`src/rtl/seg7_pkg.sv`:
```
// Shared constants and types for the multiplexed 7-segment scan controller.
// Segment patterns are ordered {a,b,c,d,e,f,g,dp}, 1 = lit.
package seg7_pkg;

  localparam int unsigned SEG_W = 8;
  localparam int unsigned DIG_W = 4;
  localparam int unsigned NIB_W = 4;

  localparam logic [SEG_W-1:0] SEG_0    = 8'b11111100;
  localparam logic [SEG_W-1:0] SEG_1    = 8'b01100000;
  localparam logic [SEG_W-1:0] SEG_2    = 8'b11011010;
  localparam logic [SEG_W-1:0] SEG_3    = 8'b11110010;
  localparam logic [SEG_W-1:0] SEG_4    = 8'b01100110;
  localparam logic [SEG_W-1:0] SEG_5    = 8'b10110110;
  localparam logic [SEG_W-1:0] SEG_6    = 8'b10111110;
  localparam logic [SEG_W-1:0] SEG_7    = 8'b11100000;
  localparam logic [SEG_W-1:0] SEG_8    = 8'b11111110;
  localparam logic [SEG_W-1:0] SEG_9    = 8'b11110110;
  localparam logic [SEG_W-1:0] SEG_DASH = 8'b00000010;
  localparam logic [SEG_W-1:0] SEG_OFF  = 8'b00000000;

  localparam logic [DIG_W-1:0] DIG_OFF  = 4'b1111;

  typedef enum logic {S_BLANK, S_ON} state_e;

endpackage

```
`src/rtl/seg7_scan_ctrl_if.sv`:
```
// BCD frame load bus from the datapath into the scan controller.
interface seg7_scan_ctrl_if
  import seg7_pkg::*;
#(
  parameter int unsigned NUM_DIG = 4
);
  logic                     i_load;
  logic [NIB_W*NUM_DIG-1:0] i_bcd;
  logic [NUM_DIG-1:0]       i_dp;

  modport master (output i_load, output i_bcd, output i_dp);
  modport slave  (input  i_load, input  i_bcd, input  i_dp);
endinterface

```
`src/rtl/seg7_decode.sv`:
```
// Combinational BCD nibble + decimal point to segment pattern; 10..15 show a dash.
module seg7_decode
  import seg7_pkg::*;
(
  input  logic [NIB_W-1:0] nibble_i,
  input  logic             dp_i,
  output logic [SEG_W-1:0] seg_c_o
);

  logic [SEG_W-1:0] pat_c;

  always_comb begin
    pat_c = SEG_DASH;
    case (nibble_i)
      4'd0:    pat_c = SEG_0;
      4'd1:    pat_c = SEG_1;
      4'd2:    pat_c = SEG_2;
      4'd3:    pat_c = SEG_3;
      4'd4:    pat_c = SEG_4;
      4'd5:    pat_c = SEG_5;
      4'd6:    pat_c = SEG_6;
      4'd7:    pat_c = SEG_7;
      4'd8:    pat_c = SEG_8;
      4'd9:    pat_c = SEG_9;
      default: pat_c = SEG_DASH;
    endcase
    seg_c_o = pat_c | {{(SEG_W-1){1'b0}}, dp_i};
  end

endmodule

```
`src/rtl/seg7_scan_ctrl.sv`:
```
// Multiplexed common-anode 7-segment scan controller with double-buffered BCD frame.
// Optional leading-zero blanking is enabled by defining LZB_EN.
module seg7_scan_ctrl
  import seg7_pkg::*;
#(
  parameter int unsigned NUM_DIG    = 4,
  parameter int unsigned ON_WAIT    = 27_000,
  parameter int unsigned BLANK_WAIT = 270
) (
  input  logic              i_clk,
  input  logic              i_rst,
  seg7_scan_ctrl_if.slave   bus,
  output logic [SEG_W-1:0]  o_seg,
  output logic [DIG_W-1:0]  o_dig,
  output logic              o_frame
);

  localparam int unsigned WAIT_MAX = (ON_WAIT > BLANK_WAIT) ? ON_WAIT : BLANK_WAIT;
  localparam int unsigned TICK_W   = $clog2(WAIT_MAX);
  localparam int unsigned IDX_W    = (NUM_DIG > 1) ? $clog2(NUM_DIG) : 1;

  state_e                         state_q, state_d;
  logic [TICK_W-1:0]              tick_q, tick_d;
  logic [IDX_W-1:0]               idx_q, idx_d;
  logic [NUM_DIG-1:0][NIB_W-1:0]  display_q, display_d;
  logic [NUM_DIG-1:0][NIB_W-1:0]  shadow_q, shadow_d;
  logic [NUM_DIG-1:0]             dp_q, dp_d;
  logic [NUM_DIG-1:0]             sdp_q, sdp_d;
  logic                           pending_q, pending_d;
  logic [SEG_W-1:0]               seg_q, seg_d;
  logic [DIG_W-1:0]               dig_q, dig_d;
  logic                           frame_q, frame_d;
  logic                           boundary_c;
  logic [SEG_W-1:0]               digit_seg_c;
  logic [NUM_DIG-1:0]             blank_c;

  seg7_decode u_decode (
    .nibble_i (display_q[idx_q]),
    .dp_i     (dp_q[idx_q]),
    .seg_c_o  (digit_seg_c)
  );

`ifdef LZB_EN
  // A digit is blanked while it and every digit above it are zero; digit 0 and dp digits stay lit.
  always_comb begin : lzb
    logic seen_nz;
    seen_nz = 1'b0;
    blank_c = '0;
    for (int k = int'(NUM_DIG) - 1; k > 0; k--) begin
      seen_nz    = seen_nz | (display_q[k] != '0);
      blank_c[k] = ~seen_nz & ~dp_q[k];
    end
  end
`else
  assign blank_c = '0;
`endif

  always_comb begin
    state_d    = state_q;
    tick_d     = tick_q + TICK_W'(1);
    idx_d      = idx_q;
    boundary_c = 1'b0;
    display_d  = display_q;
    dp_d       = dp_q;
    shadow_d   = shadow_q;
    sdp_d      = sdp_q;
    pending_d  = pending_q;
    seg_d      = SEG_OFF;
    dig_d      = DIG_OFF;

    case (state_q)
      S_BLANK: begin
        if (tick_q == TICK_W'(BLANK_WAIT - 1)) begin
          state_d = S_ON;
          tick_d  = '0;
        end
      end
      S_ON: begin
        dig_d[idx_q] = 1'b0;
        seg_d        = blank_c[idx_q] ? SEG_OFF : digit_seg_c;
        if (tick_q == TICK_W'(ON_WAIT - 1)) begin
          state_d = S_BLANK;
          tick_d  = '0;
          if (idx_q == IDX_W'(NUM_DIG - 1)) begin
            idx_d      = '0;
            boundary_c = 1'b1;
          end else begin
            idx_d = idx_q + IDX_W'(1);
          end
        end
      end
      default: state_d = S_BLANK;
    endcase

    // A load landing on the boundary bypasses the now-stale shadow.
    if (boundary_c) begin
      if (bus.i_load) begin
        display_d = bus.i_bcd;
        dp_d      = bus.i_dp;
      end else if (pending_q) begin
        display_d = shadow_q;
        dp_d      = sdp_q;
      end
      pending_d = 1'b0;
    end else if (bus.i_load) begin
      shadow_d  = bus.i_bcd;
      sdp_d     = bus.i_dp;
      pending_d = 1'b1;
    end

    // Raised for the cycle whose closing edge is the frame boundary.
    frame_d = (state_d == S_ON) && (tick_d == TICK_W'(ON_WAIT - 1)) &&
              (idx_d == IDX_W'(NUM_DIG - 1));
  end

  always_ff @(posedge i_clk) begin
    if (i_rst) begin
      state_q   <= S_BLANK;
      tick_q    <= '0;
      idx_q     <= '0;
      display_q <= '0;
      shadow_q  <= '0;
      dp_q      <= '0;
      sdp_q     <= '0;
      pending_q <= 1'b0;
      seg_q     <= SEG_OFF;
      dig_q     <= DIG_OFF;
      frame_q   <= 1'b0;
    end else begin
      state_q   <= state_d;
      tick_q    <= tick_d;
      idx_q     <= idx_d;
      display_q <= display_d;
      shadow_q  <= shadow_d;
      dp_q      <= dp_d;
      sdp_q     <= sdp_d;
      pending_q <= pending_d;
      seg_q     <= seg_d;
      dig_q     <= dig_d;
      frame_q   <= frame_d;
    end
  end

  assign o_seg   = seg_q;
  assign o_dig   = dig_q;
  assign o_frame = frame_q;

endmodule

```
`src/flat_wrapper.sv`:
```
// flat-port wrapper written by rule: the top's interface ports become plain ports
module seg7_scan_ctrl_flat import seg7_pkg::*;
#(
  parameter int unsigned NUM_DIG    = 4,
  parameter int unsigned ON_WAIT    = 27_000,
  parameter int unsigned BLANK_WAIT = 270
)
  (i_clk, i_rst, o_seg, o_dig, o_frame, bus_i_load, bus_i_bcd, bus_i_dp);
  seg7_scan_ctrl_if #(.NUM_DIG(NUM_DIG)) bus_i ();
  input  logic i_clk;
  input  logic i_rst;
  output logic [SEG_W-1:0] o_seg;
  output logic [DIG_W-1:0] o_dig;
  output logic o_frame;
  input wire logic [$bits(bus_i.i_load)-1:0] bus_i_load;
  input wire logic [$bits(bus_i.i_bcd)-1:0] bus_i_bcd;
  input wire logic [$bits(bus_i.i_dp)-1:0] bus_i_dp;
  assign bus_i.i_load = bus_i_load;
  assign bus_i.i_bcd = bus_i_bcd;
  assign bus_i.i_dp = bus_i_dp;
  seg7_scan_ctrl #(.NUM_DIG(NUM_DIG), .ON_WAIT(ON_WAIT), .BLANK_WAIT(BLANK_WAIT)) u_core (.i_clk(i_clk), .i_rst(i_rst), .bus(bus_i), .o_seg(o_seg), .o_dig(o_dig), .o_frame(o_frame));
endmodule
```
`config.mk`:
```
export PLATFORM = ihp-sg13g2
export DESIGN_NAME = seg7_scan_ctrl_flat
export DESIGN_NICKNAME = d
export VERILOG_FILES = /design/src/rtl/seg7_pkg.sv /design/src/rtl/seg7_scan_ctrl_if.sv /design/src/rtl/seg7_decode.sv /design/src/rtl/seg7_scan_ctrl.sv /design/src/flat_wrapper.sv
export SDC_FILE = /design/constraint.sdc
export NUM_CORES = 1
export LEC_CHECK = 0
export BUFFER_PORTS_ARGS = -buffer_cell sg13g2_buf_2
export CAP_MARGIN = 5
export CORE_UTILIZATION = 50
export CTS_CLUSTER_DIAMETER = 80
export DETAILED_ROUTE_END_ITERATION = 6
export PLACE_DENSITY_LB_ADDON = 0.25
export SYNTH_ARGS = -nofsm -noshare
export SYNTH_HDL_FRONTEND = slang
export SYNTH_SLANG_ARGS = --single-unit
```
`constraint.sdc`:
```
create_clock -name i_clk -period 1.86 [get_ports i_clk]
set_input_delay 0.279 -clock i_clk [delete_from_list [all_inputs] [get_ports i_clk]]
set_output_delay 0.279 -clock i_clk [all_outputs]
set_load 0.05 [all_outputs]
```
* After elaboration in Yosys (flattened, before gate mapping)
Memories as Yosys holds them, arrays and structs flattened.
Cells that the tools add are included.
** Cells by class
- Reductions and logical operators :: 9
- Eq/ne operators :: 5
- Magnitude comparators :: 2
- Bitwise gates (word level) :: 4
- Multiply operators :: 0
- $add $sub $neg :: 2
- Divide/modulo/power cells :: 0
- Shift operators :: 0
- Multiplexer cells :: 24
** Operator list (count)
- 16-bit 2-to-1 mux :: 2
- 15-bit == test (second input constant) :: 2
- 15-bit 2-to-1 mux :: 2
- 15-bit case mux with 2 select lines :: 1
- 15-bit by 1-bit adder with 15-bit output (second input constant) :: 1
- 15-bit by 9-bit == test with 1-bit output (second input constant) :: 1
- 4-bit 2-to-1 mux :: 3
- 4-bit binary-select mux with 2-bit select :: 1
- 1-bit 2-to-1 mux :: 8
- 8-bit by 1-bit bitwise OR with 8-bit output :: 1
- 2-bit 2-to-1 mux :: 3
- 1-bit binary-select mux with 2-bit select :: 2
- 2-bit == test (second input constant) :: 2
- 4-bit inverter :: 1
- 2-bit AND reduction :: 2
- 2-bit OR reduction :: 2
- 1-bit logical AND :: 3
- 2-bit by 3-bit less-than comparator with 1-bit output (second input constant) :: 1
- 3-bit OR reduction :: 1
- 2-bit by 1-bit adder with 2-bit output (second input constant) :: 1
- 1-bit demux with 2-bit select :: 1
- 2-bit by 1-bit greater-or-equal comparator with 1-bit output (second input constant) :: 1
- 1-bit inverter :: 2
- 1-bit case mux with 2 select lines :: 1
- 2-bit nonzero test :: 1
** Word-level totals
- Bits in registers :: 72
- Latch bits :: 0
- Output and inout bits :: 13
- Memory bits (writable) :: 0
- Memories kept :: 1
- Bits of input ports :: 23
- ROM bits :: 112
** Memories
- (no name shown) :: words 16, bits a word 7, rd ports 1, clocked after memory_dff 0, wr ports 0, line seg7_decode.sv:14 : case (nibble_i)

* Logic depth before layout (Yosys ltp)
Gate-level depths: netlist of run 1.
- Depth after elaboration :: 6
- Mapped depth :: 8
- Gate-level depth less buffers :: 5

* Hierarchy
From an unflattened synthesis of run 1, not the netlist that was laid out.
** Second synthesis, totals
- Cells, all modules :: 369
- Area total of the unflattened synthesis :: 6522.7 um^2
** Modules (own cells, without submodules)
- seg7_scan_ctrl :: cells an instance 346, area each 6314.1 um^2, instances 1
- seg7_decode :: cells an instance 23, area each 208.6 um^2, instances 1

* Worst setup path after synthesis of run 1
OpenSTA, ideal clock, no wires.
- Kind :: register to register
- From :: reg u_core.tick_q[0]
- To :: reg u_core.frame_q (netlist: u_core.o_frame)
- Path slack :: 0.705 ns
- Setup time :: 0.136 ns
- Stages on the path, launching flop included :: 6
- Required time :: 1.724 ns
- Arrival :: 1.019 ns
- Cells stage by stage :: dfrbpq_1 nand4_1 nor3_2 xor2_1 nand3b_1 nor4_2
** Between the ends
- Word-level cells in the longest chain between the ends :: 6
** Ends and longest elaborated chain
- start: declaration :: line seg7_scan_ctrl.sv:23 : logic [TICK_W-1:0] tick_q, tick_d;
- start signal: assignment :: line seg7_scan_ctrl.sv:131 : tick_q <= tick_d;
- 15-bit by 1-bit adder with 15-bit output (tied with other cells) :: line seg7_scan_ctrl.sv:60 : tick_d = tick_q + TICK_W'(1);
- 15-bit 2-to-1 mux, on equally long branches :: line seg7_scan_ctrl.sv:81, seg7_scan_ctrl.sv:73
- 15-bit case mux with 2 select lines :: line seg7_scan_ctrl.sv:71 : case (state_q)
- 15-bit == test :: line seg7_scan_ctrl.sv:112 : frame_d = (state_d == S_ON) && (tick_d == TICK_W'(ON_WAIT - 1)) &&
- 1-bit logical AND :: line seg7_scan_ctrl.sv:112
- 1-bit logical AND * :: line seg7_scan_ctrl.sv:112
- end signal: assignment :: line seg7_scan_ctrl.sv:140 : frame_q <= frame_d;
- end: declaration :: line seg7_scan_ctrl.sv:32 : logic frame_q, frame_d;
Every way passes the cells marked *; elsewhere a longest branch is shown, timed or not.
A chain may end at the register's enable or synchronous reset.

* Final worst setup path of run 1
- From :: reg u_core.tick_q[12]
- To :: reg u_core.display_q[0] in the netlist's numbering
** Between the ends
- Word-level cells in the longest chain between the ends :: 4
** Ends and longest elaborated chain
- 15-bit == test :: line seg7_scan_ctrl.sv:81 : if (tick_q == TICK_W'(ON_WAIT - 1)) begin
- 1-bit 2-to-1 mux :: line seg7_scan_ctrl.sv:81
- 1-bit 2-to-1 mux :: line seg7_scan_ctrl.sv:71
- 2-bit AND reduction (no source line)
- end signal: assignment :: line seg7_scan_ctrl.sv:133 : display_q <= display_d;
- end: declaration :: line seg7_scan_ctrl.sv:25 : logic [NUM_DIG-1:0][NIB_W-1:0] display_q, display_d;
No other way between the ends.

==> results of run 1 <==
[metrics by stage]
step | area [sq um] | utilization | power (mW) | hold slack, ps | cells
floorplan | 7368 | - | 2.228 | 285.1 | 445
CTS | 8092 | 0.6118 | 3.361 | 117.1 | 513
detailed placement | 7657 | 0.5789 | 2.271 | 299.6 | 488
finish | 8092 | 0.6118 | 3.337 | 128.4 | 513
global placement | 7657 | 0.5789 | 2.269 | 291.7 | 488
global route | 8092 | 0.6118 | 3.453 | 110.1 | 513
[per-layer routing]
layer / global-route usage / part of all wire / vias to the layer above
Metal1: - / - / 1560
Metal3: 0.1160 / 0.49 / 51
Metal2: 0.1591 / 0.49 / 1309
Metal4: 0 / 0.019 / 0
Metal5: 0 / 0 / -
[report_power, final]
| part | internal, mW | switching, mW |
|---|---|---|
| Clock | 0.661 | 0.423 |
| Combinational | 0.0536 | 0.0724 |
| Sequential | 2.11 | 0.0129 |
| Total | 2.83 | 0.508 |
[final cells by class]
cell class                 count  area, sq um
clock buffer                  17        391.9
clock inverter                 8        43.55
fill                         674         5135
inverter                       7        38.10
multi-input combinational    266         2987
sequential                    72         3527
tie                           72        522.5
timing repair buffer          71        582.4
[cell families after synthesis]
kind of cell    Yosys count
simple gates            167
flops                    72
compound gates           56
buf+inv                  35
mux                      26
xor+xnor                 17
other cells               1
[worst paths after layout]
path | slack, ps | to | startpoint | cells after the start
max reg2reg | 280 | u_core.display_q[0] | u_core.tick_q[12] | 7
max | 280 | u_core.display_q[0] | u_core.tick_q[12] | 7
min | 130 | u_core.shadow_q[0] | bus_i_bcd[0] | 3
min reg2reg | 310 | u_core.shadow_q[0] | u_core.shadow_q[0] | 2
[Yosys cell counts (all sizes together)]
cell	instances	area (sq um)
nor2	44	323.0
and3	1	12.70
nand2	16	116.1
or3	1	12.70
and4	1	14.52
nor3	26	395.5
tiehi	1	7.258
inv	7	38.10
a221oi	2	29.03
o21ai	25	226.8
nand2b	8	78.02
nand4	9	97.98
nand3b	4	50.80
xnor2	7	101.6
dfrbpq	72	3527
or2	4	36.29
nor4	3	54.43
nor2b	22	199.6
a21o	1	12.70
xor2	10	145.2
mux4	5	190.5
nand3	28	254.0
mux2	21	381.0
buf	28	293.9
a21oi	28	254.0
[worst register-to-register path: cells and delay by family, from the launching register on]
family / cells / stage delay (ps)
buffers and inverters: 2 / 340
DFF: 1 / 200
and+or+nand+nor: 5 / 920
[flip-flops by register name, indices dropped and copies added (netlist names)]
signal / cells
u_core.display_q: 16
u_core.dp_q: 4
u_core.idx_q: 2
u_core.o_dig: 4
u_core.o_frame: 1
u_core.o_seg: 8
u_core.pending_q: 1
u_core.sdp_q: 4
u_core.shadow_q: 16
u_core.state_q: 1
u_core.tick_q: 15
==> results.md, run 1 <==
- Worst-path cell chain: nand2b_2 -> nor4_2 -> nand4_1 -> buf_1 -> buf_1 -> nor2b_1 -> nor3_2
- All-Layer GR Usage: 0.06758
- First-iteration detailed-routing DRC count: about 150
- Initial antenna violation count: 0
- Die area: ~0.023 sq mm
- Mapped Cells: approximately 370
- Final worst slack: about 280 ps
- Die Y: 152.1 um
- Via count: between 2000 and 3000
- Worst hold path type: in -> reg
- Antenna-violating nets left: 0
- CP delay by family, top: simple AND/OR/NAND/NOR gates
- Worst path bufs/invs: 2
- Layout area overhead: 18.08%
- Worst EP arrival: ~1800 ps
- Setup_tns: 0 ps
- Part of the cycle the worst path needs: 0.8478
- Clk sinks: 72
- Vias in the first global route: 3066
- Slew Viols, Final: 0
- Grt ovf: 0
- First-pass GRT wire length: between 15000 and 20000 um
- CTS Buf Count: 17
- Fmax: between 600 and 700 MHz
- Status: finished, violations left
- Pre-antenna DRT Iters: 4
- CTS tree: done
- Post-CTS Resized: 0
- Slew HR: 0.8569
- DRT Wirelength: around 11000 um
- Skew final: 3.673 ps
- YS warnings: 1
- Num tapcells: 0
- # H-tree levels: 4
- Dpl ws: roughly 320 ps
- Leak pwr: approximately 360 nW
- Most used cell, CP: buf_1
- Largest net degree at the start of global routing: 17
- Post-CTS Hold Fix Bufs: 0
- Max-fanout violation count: 1
- Synthesized area: ~0.007 sq mm
- Die width: 152.1 um
- Maximum VDD drop: 0.004388 V
- Part of the Yosys area used for sequential elements: 0.5147
- Final setup viols: 0
- DR WL Metal4: ~210 um
- CP endpoint kind: flop
- Core area: 0.01323 sq mm
- PD cells: roughly 410 mW/mm^2
- Share of layout cells above drive strength 1: 0.1559
- Startpoint Class: flop
- CP max stage cell: nand4_1
- Failing checks: fanout limit
- I/O pin count: 36
- CP peak stage delay: ~340 ps
- Antenna cells: 0
- Post-synthesis xor/xnor area fraction: 0.03601
- Final #Nets: 530
- Max Cap Violations: 0
- Main combinational cell family by area after synthesis: simple AND/OR/NAND/NOR gates
- Final Hold Viols: 0
- Mux share of post-synthesis cell area: 0.08340
- Root buf cell: buf_4
- Worst Path Max Fanout: 8
- Worst slew pin tran: about 360 ps
- PortBufs: 35
- Clk buf depth: 2
- Vias/cell: between 5 and 6
- Final GP Congestion: ~0.5
- Initial core utilization: 0.5181
- Critical path class: reg -> reg
- Postcts setup bufs: 0
- Compound-gate portion of the synthesized area: 0.07625
- Clk Latency, worst-skew pair: between 300 and 400 ps
- Syn avg cell area: approximately 18 sq um
- WL per Instance: about 21 um
- WL Metal2: between 5000 and 6000 um
- Core Rows: 30
- DRC violations left: 0
- Synthesized flop and latch total: between 70 and 80
- Hpwl dp: between 8000 and 9000 um
- Clk pin slew, worst setup/hold paths: approximately 30 ps
- Worst EP required: 2070 ps
- Metal3 wire length: 5361 um
- Commonest non-fill, non-tap cells in the layout: 72 x dfrbpq_1, 72 x tiehi, 43 x nor2_1
- Simple-gate share of the synthesized area: 0.2401
- RSZ-0062 raised after global routing: false
- Final Critical Period: ~1600 ps
- Number of distinct library cells after synthesis: 32
Power figures use the tool's default switching activity.
==> run 2: changes to the inputs <==
Clock period 1.86 ns to 1.6 ns, I/O delays scaled along.
==> results.md, run 2 (same netlist as run 1, synthesis figures left out) <==
- Status: finished, violations left
- Failing checks: fanout limit
- Root buf cell: buf_4
- Startpoint Class: flop
- Pre-antenna DRT Iters: 4 (unchanged)
- Die Y: 152.1 um (unchanged)
- Die width: 152.1 um (unchanged)
- Final setup viols: 0 (unchanged)
- Fmax: 701.6 MHz (+11%)
- Clk Latency, worst-skew pair: 340 ps (about the same)
- Worst EP required: 1810 ps (-260 ps)
- Skew final: 6.033 ps (+2.360 ps)
- Internal Power: 3.288 mW (+16%)
- Initial core utilization: 0.5181 (unchanged)
- Critical path class: reg -> reg
- # H-tree levels: 4 (unchanged)
- Area of the multi-input gates: 0.002987 sq mm (unchanged)
- Metal3 wire length: 5326 um (-0.65%)
- Max Cap Violations: 0 (unchanged)
- Via count: 2886 (-1.2%)
- RSZ-0062 raised after global routing: false
- Postcts setup bufs: 0 (unchanged)
- Leak pwr: 352.3 nW (-2.4%)
- Worst EP arrival: 1630 ps (-160 ps)
- Post-CTS Hold Fix Bufs: 0 (unchanged)
- PortBufs: 35 (unchanged)
- FF/Latch Area: 0.003527 sq mm (unchanged)
- Antenna-violating nets left: 0 (unchanged)
- First-pass GRT wire length: 17990 um (-0.24%)
- Layout area overhead: 18.88%
- Hpwl dp: 8656 um (+3.5%)
- Grt ovf: 0 (unchanged)
- Core Rows: 30 (unchanged)
- PD cells: 474.9 mW/mm^2 (+15%)
- Largest regs: u_core.display_q: 16 flops, u_core.shadow_q: 16 flops, u_core.tick_q: 15 flops
- All-Layer GR Usage: 0.06792 (+0.0003405)
- DRT Wirelength: 11150 um (+1.1%)
- CP endpoint kind: flop
- CTS tree: done
- Setup_tns: 0 ps (unchanged)
- Seq pwr share: 0.639 (+0.002)
- Switching share of power: 0.1501 (-0.002236)
- Slew Viols, Final: 0 (unchanged)
- Initial antenna violation count: 0 (unchanged)
- Worst Path Max Fanout: 8 (unchanged)
- Dpl cells: 494 (+1.2%)
- Largest net degree at the start of global routing: 17 (unchanged)
- Commonest non-fill, non-tap cells in the layout: 72 x dfrbpq_1, 72 x tiehi, 43 x nor2_1
- Filler Cell Count: 706 (+4.7%)
- Clk sinks: 72 (unchanged)
- Final Critical Period: 1425 ps (-151.7 ps)
- Core area: 0.01323 sq mm (unchanged)
- Part of the cycle the worst path needs: 0.8908 (+0.04299)
- WL Metal2: 5608 um (+2.9%)
- Slew HR: 0.8732 (+0.01628)
- Final GP Congestion: 0.4876 (-0.27%)
- I/O pin count: 36 (unchanged)
- First-iteration detailed-routing DRC count: 135 (-9.4%)
- Die area: 0.02313 sq mm (unchanged)
- Clock power share: 0.323 (-0.002)
- Vias/cell: 5.561 (-2.3%)
- WL per Instance: 21.48 um (about the same)
- CTS Buf Count: 17 (unchanged)
- NetSw: 580.8 uW (+14%)
- Antenna cells: 0 (unchanged)
- Maximum VDD drop: 0.006652 V (+52%)
- Max-fanout violation count: 1 (unchanged)
- Clk pin slew, worst setup/hold paths: 30 ps (about the same)
- DRC violations left: 0 (unchanged)
- Share of layout cells above drive strength 1: 0.1599 (+0.003978)
- Post-CTS Resized: 0 (unchanged)
- Vias in the first global route: 3035 (-1.0%)
- Final Hold Viols: 0 (unchanged)
- Final #Nets: 536 (+1.1%)
- Comb power frac: 0.038 (about the same)
- Worst hold path type: in -> reg
- DR WL Metal4: 214 um (unchanged)
- Num tapcells: 0 (unchanged)
- Worst slew pin tran: 318.0 ps (-40.81 ps)
- Clk buf depth: 2 (unchanged)
- Final Instance Count excl. Fillers: 519 (+1.2%)
## run 2: changes by cell type in the layout (fill, tap and decap cells not counted)
cell	previous run	this run
buf_1	34	37
buf_2	37	39
buf_4	1	2
## run 2: worst paths after layout
kind / start / to / slack [ps] / depth (start not counted)
max: u_core.tick_q[12] / u_core.display_q[3] / 170 / 7
min: bus_i_dp[2] / u_core.sdp_q[2] / 90 / 3
max reg2reg: u_core.tick_q[12] / u_core.display_q[3] / 170 / 7
min reg2reg: u_core.sdp_q[0] / u_core.sdp_q[0] / 310 / 2
## run 2: final cells by class
class | instances | share of cell area
sequential | 72 | 0.4330
multi-input combinational | 266 | 0.3666
timing repair buffer | 77 | 0.07817
tie | 72 | 0.06414
clock buffer | 17 | 0.04811
clock inverter | 8 | 0.005345
inverter | 7 | 0.004677
## run 2: power by group through the flow
stage               clock (mW)  sequential [mW]  combinational (mW)
floorplan                    0             2.49              0.0981
global placement             0             2.50               0.143
detailed placement           0             2.50               0.144
CTS                       1.28             2.47               0.145
global route              1.36             2.47               0.165
finish                    1.25             2.47               0.147
## run 2: stage by stage
| stage | utilization | instance area, sq um | total power, mW | hold WS, ps | worst slack (ps) |
|---|---|---|---|---|---|
| after CTS | 0.6159 | 8147 | 3.896 | 77.82 | 180.5 |
| after detailed placement | 0.5830 | 7711 | 2.641 | 299.4 | 198.3 |
| after global routing | 0.6159 | 8147 | 3.997 | 69.01 | 48.43 |
| after global placement | 0.5830 | 7711 | 2.638 | 292.3 | 243.7 |
| final | 0.6159 | 8147 | 3.869 | 88.79 | 174.7 |
| after floorplan | - | 7368 | 2.591 | 285.1 | 444.9 |
## run 2: metal layers
| metal | global-route usage | share of wire | vias up |
|---|---|---|---|
| Metal1 | - | - | 1570 |
| Metal2 | 0.1606 | 0.50 | 1271 |
| Metal3 | 0.1160 | 0.48 | 45 |
| Metal4 | 0 | 0.019 | 0 |
| Metal5 | 0 | 0 | - |
## run 2: critical path: stages (launching register included)
cell,delay [ps]
dfrbpq_1,200
nand2b_2,130
nor4_2,250
nand4_1,230
buf_2,160
buf_1,140
nor2b_1,110
nor3_2,90
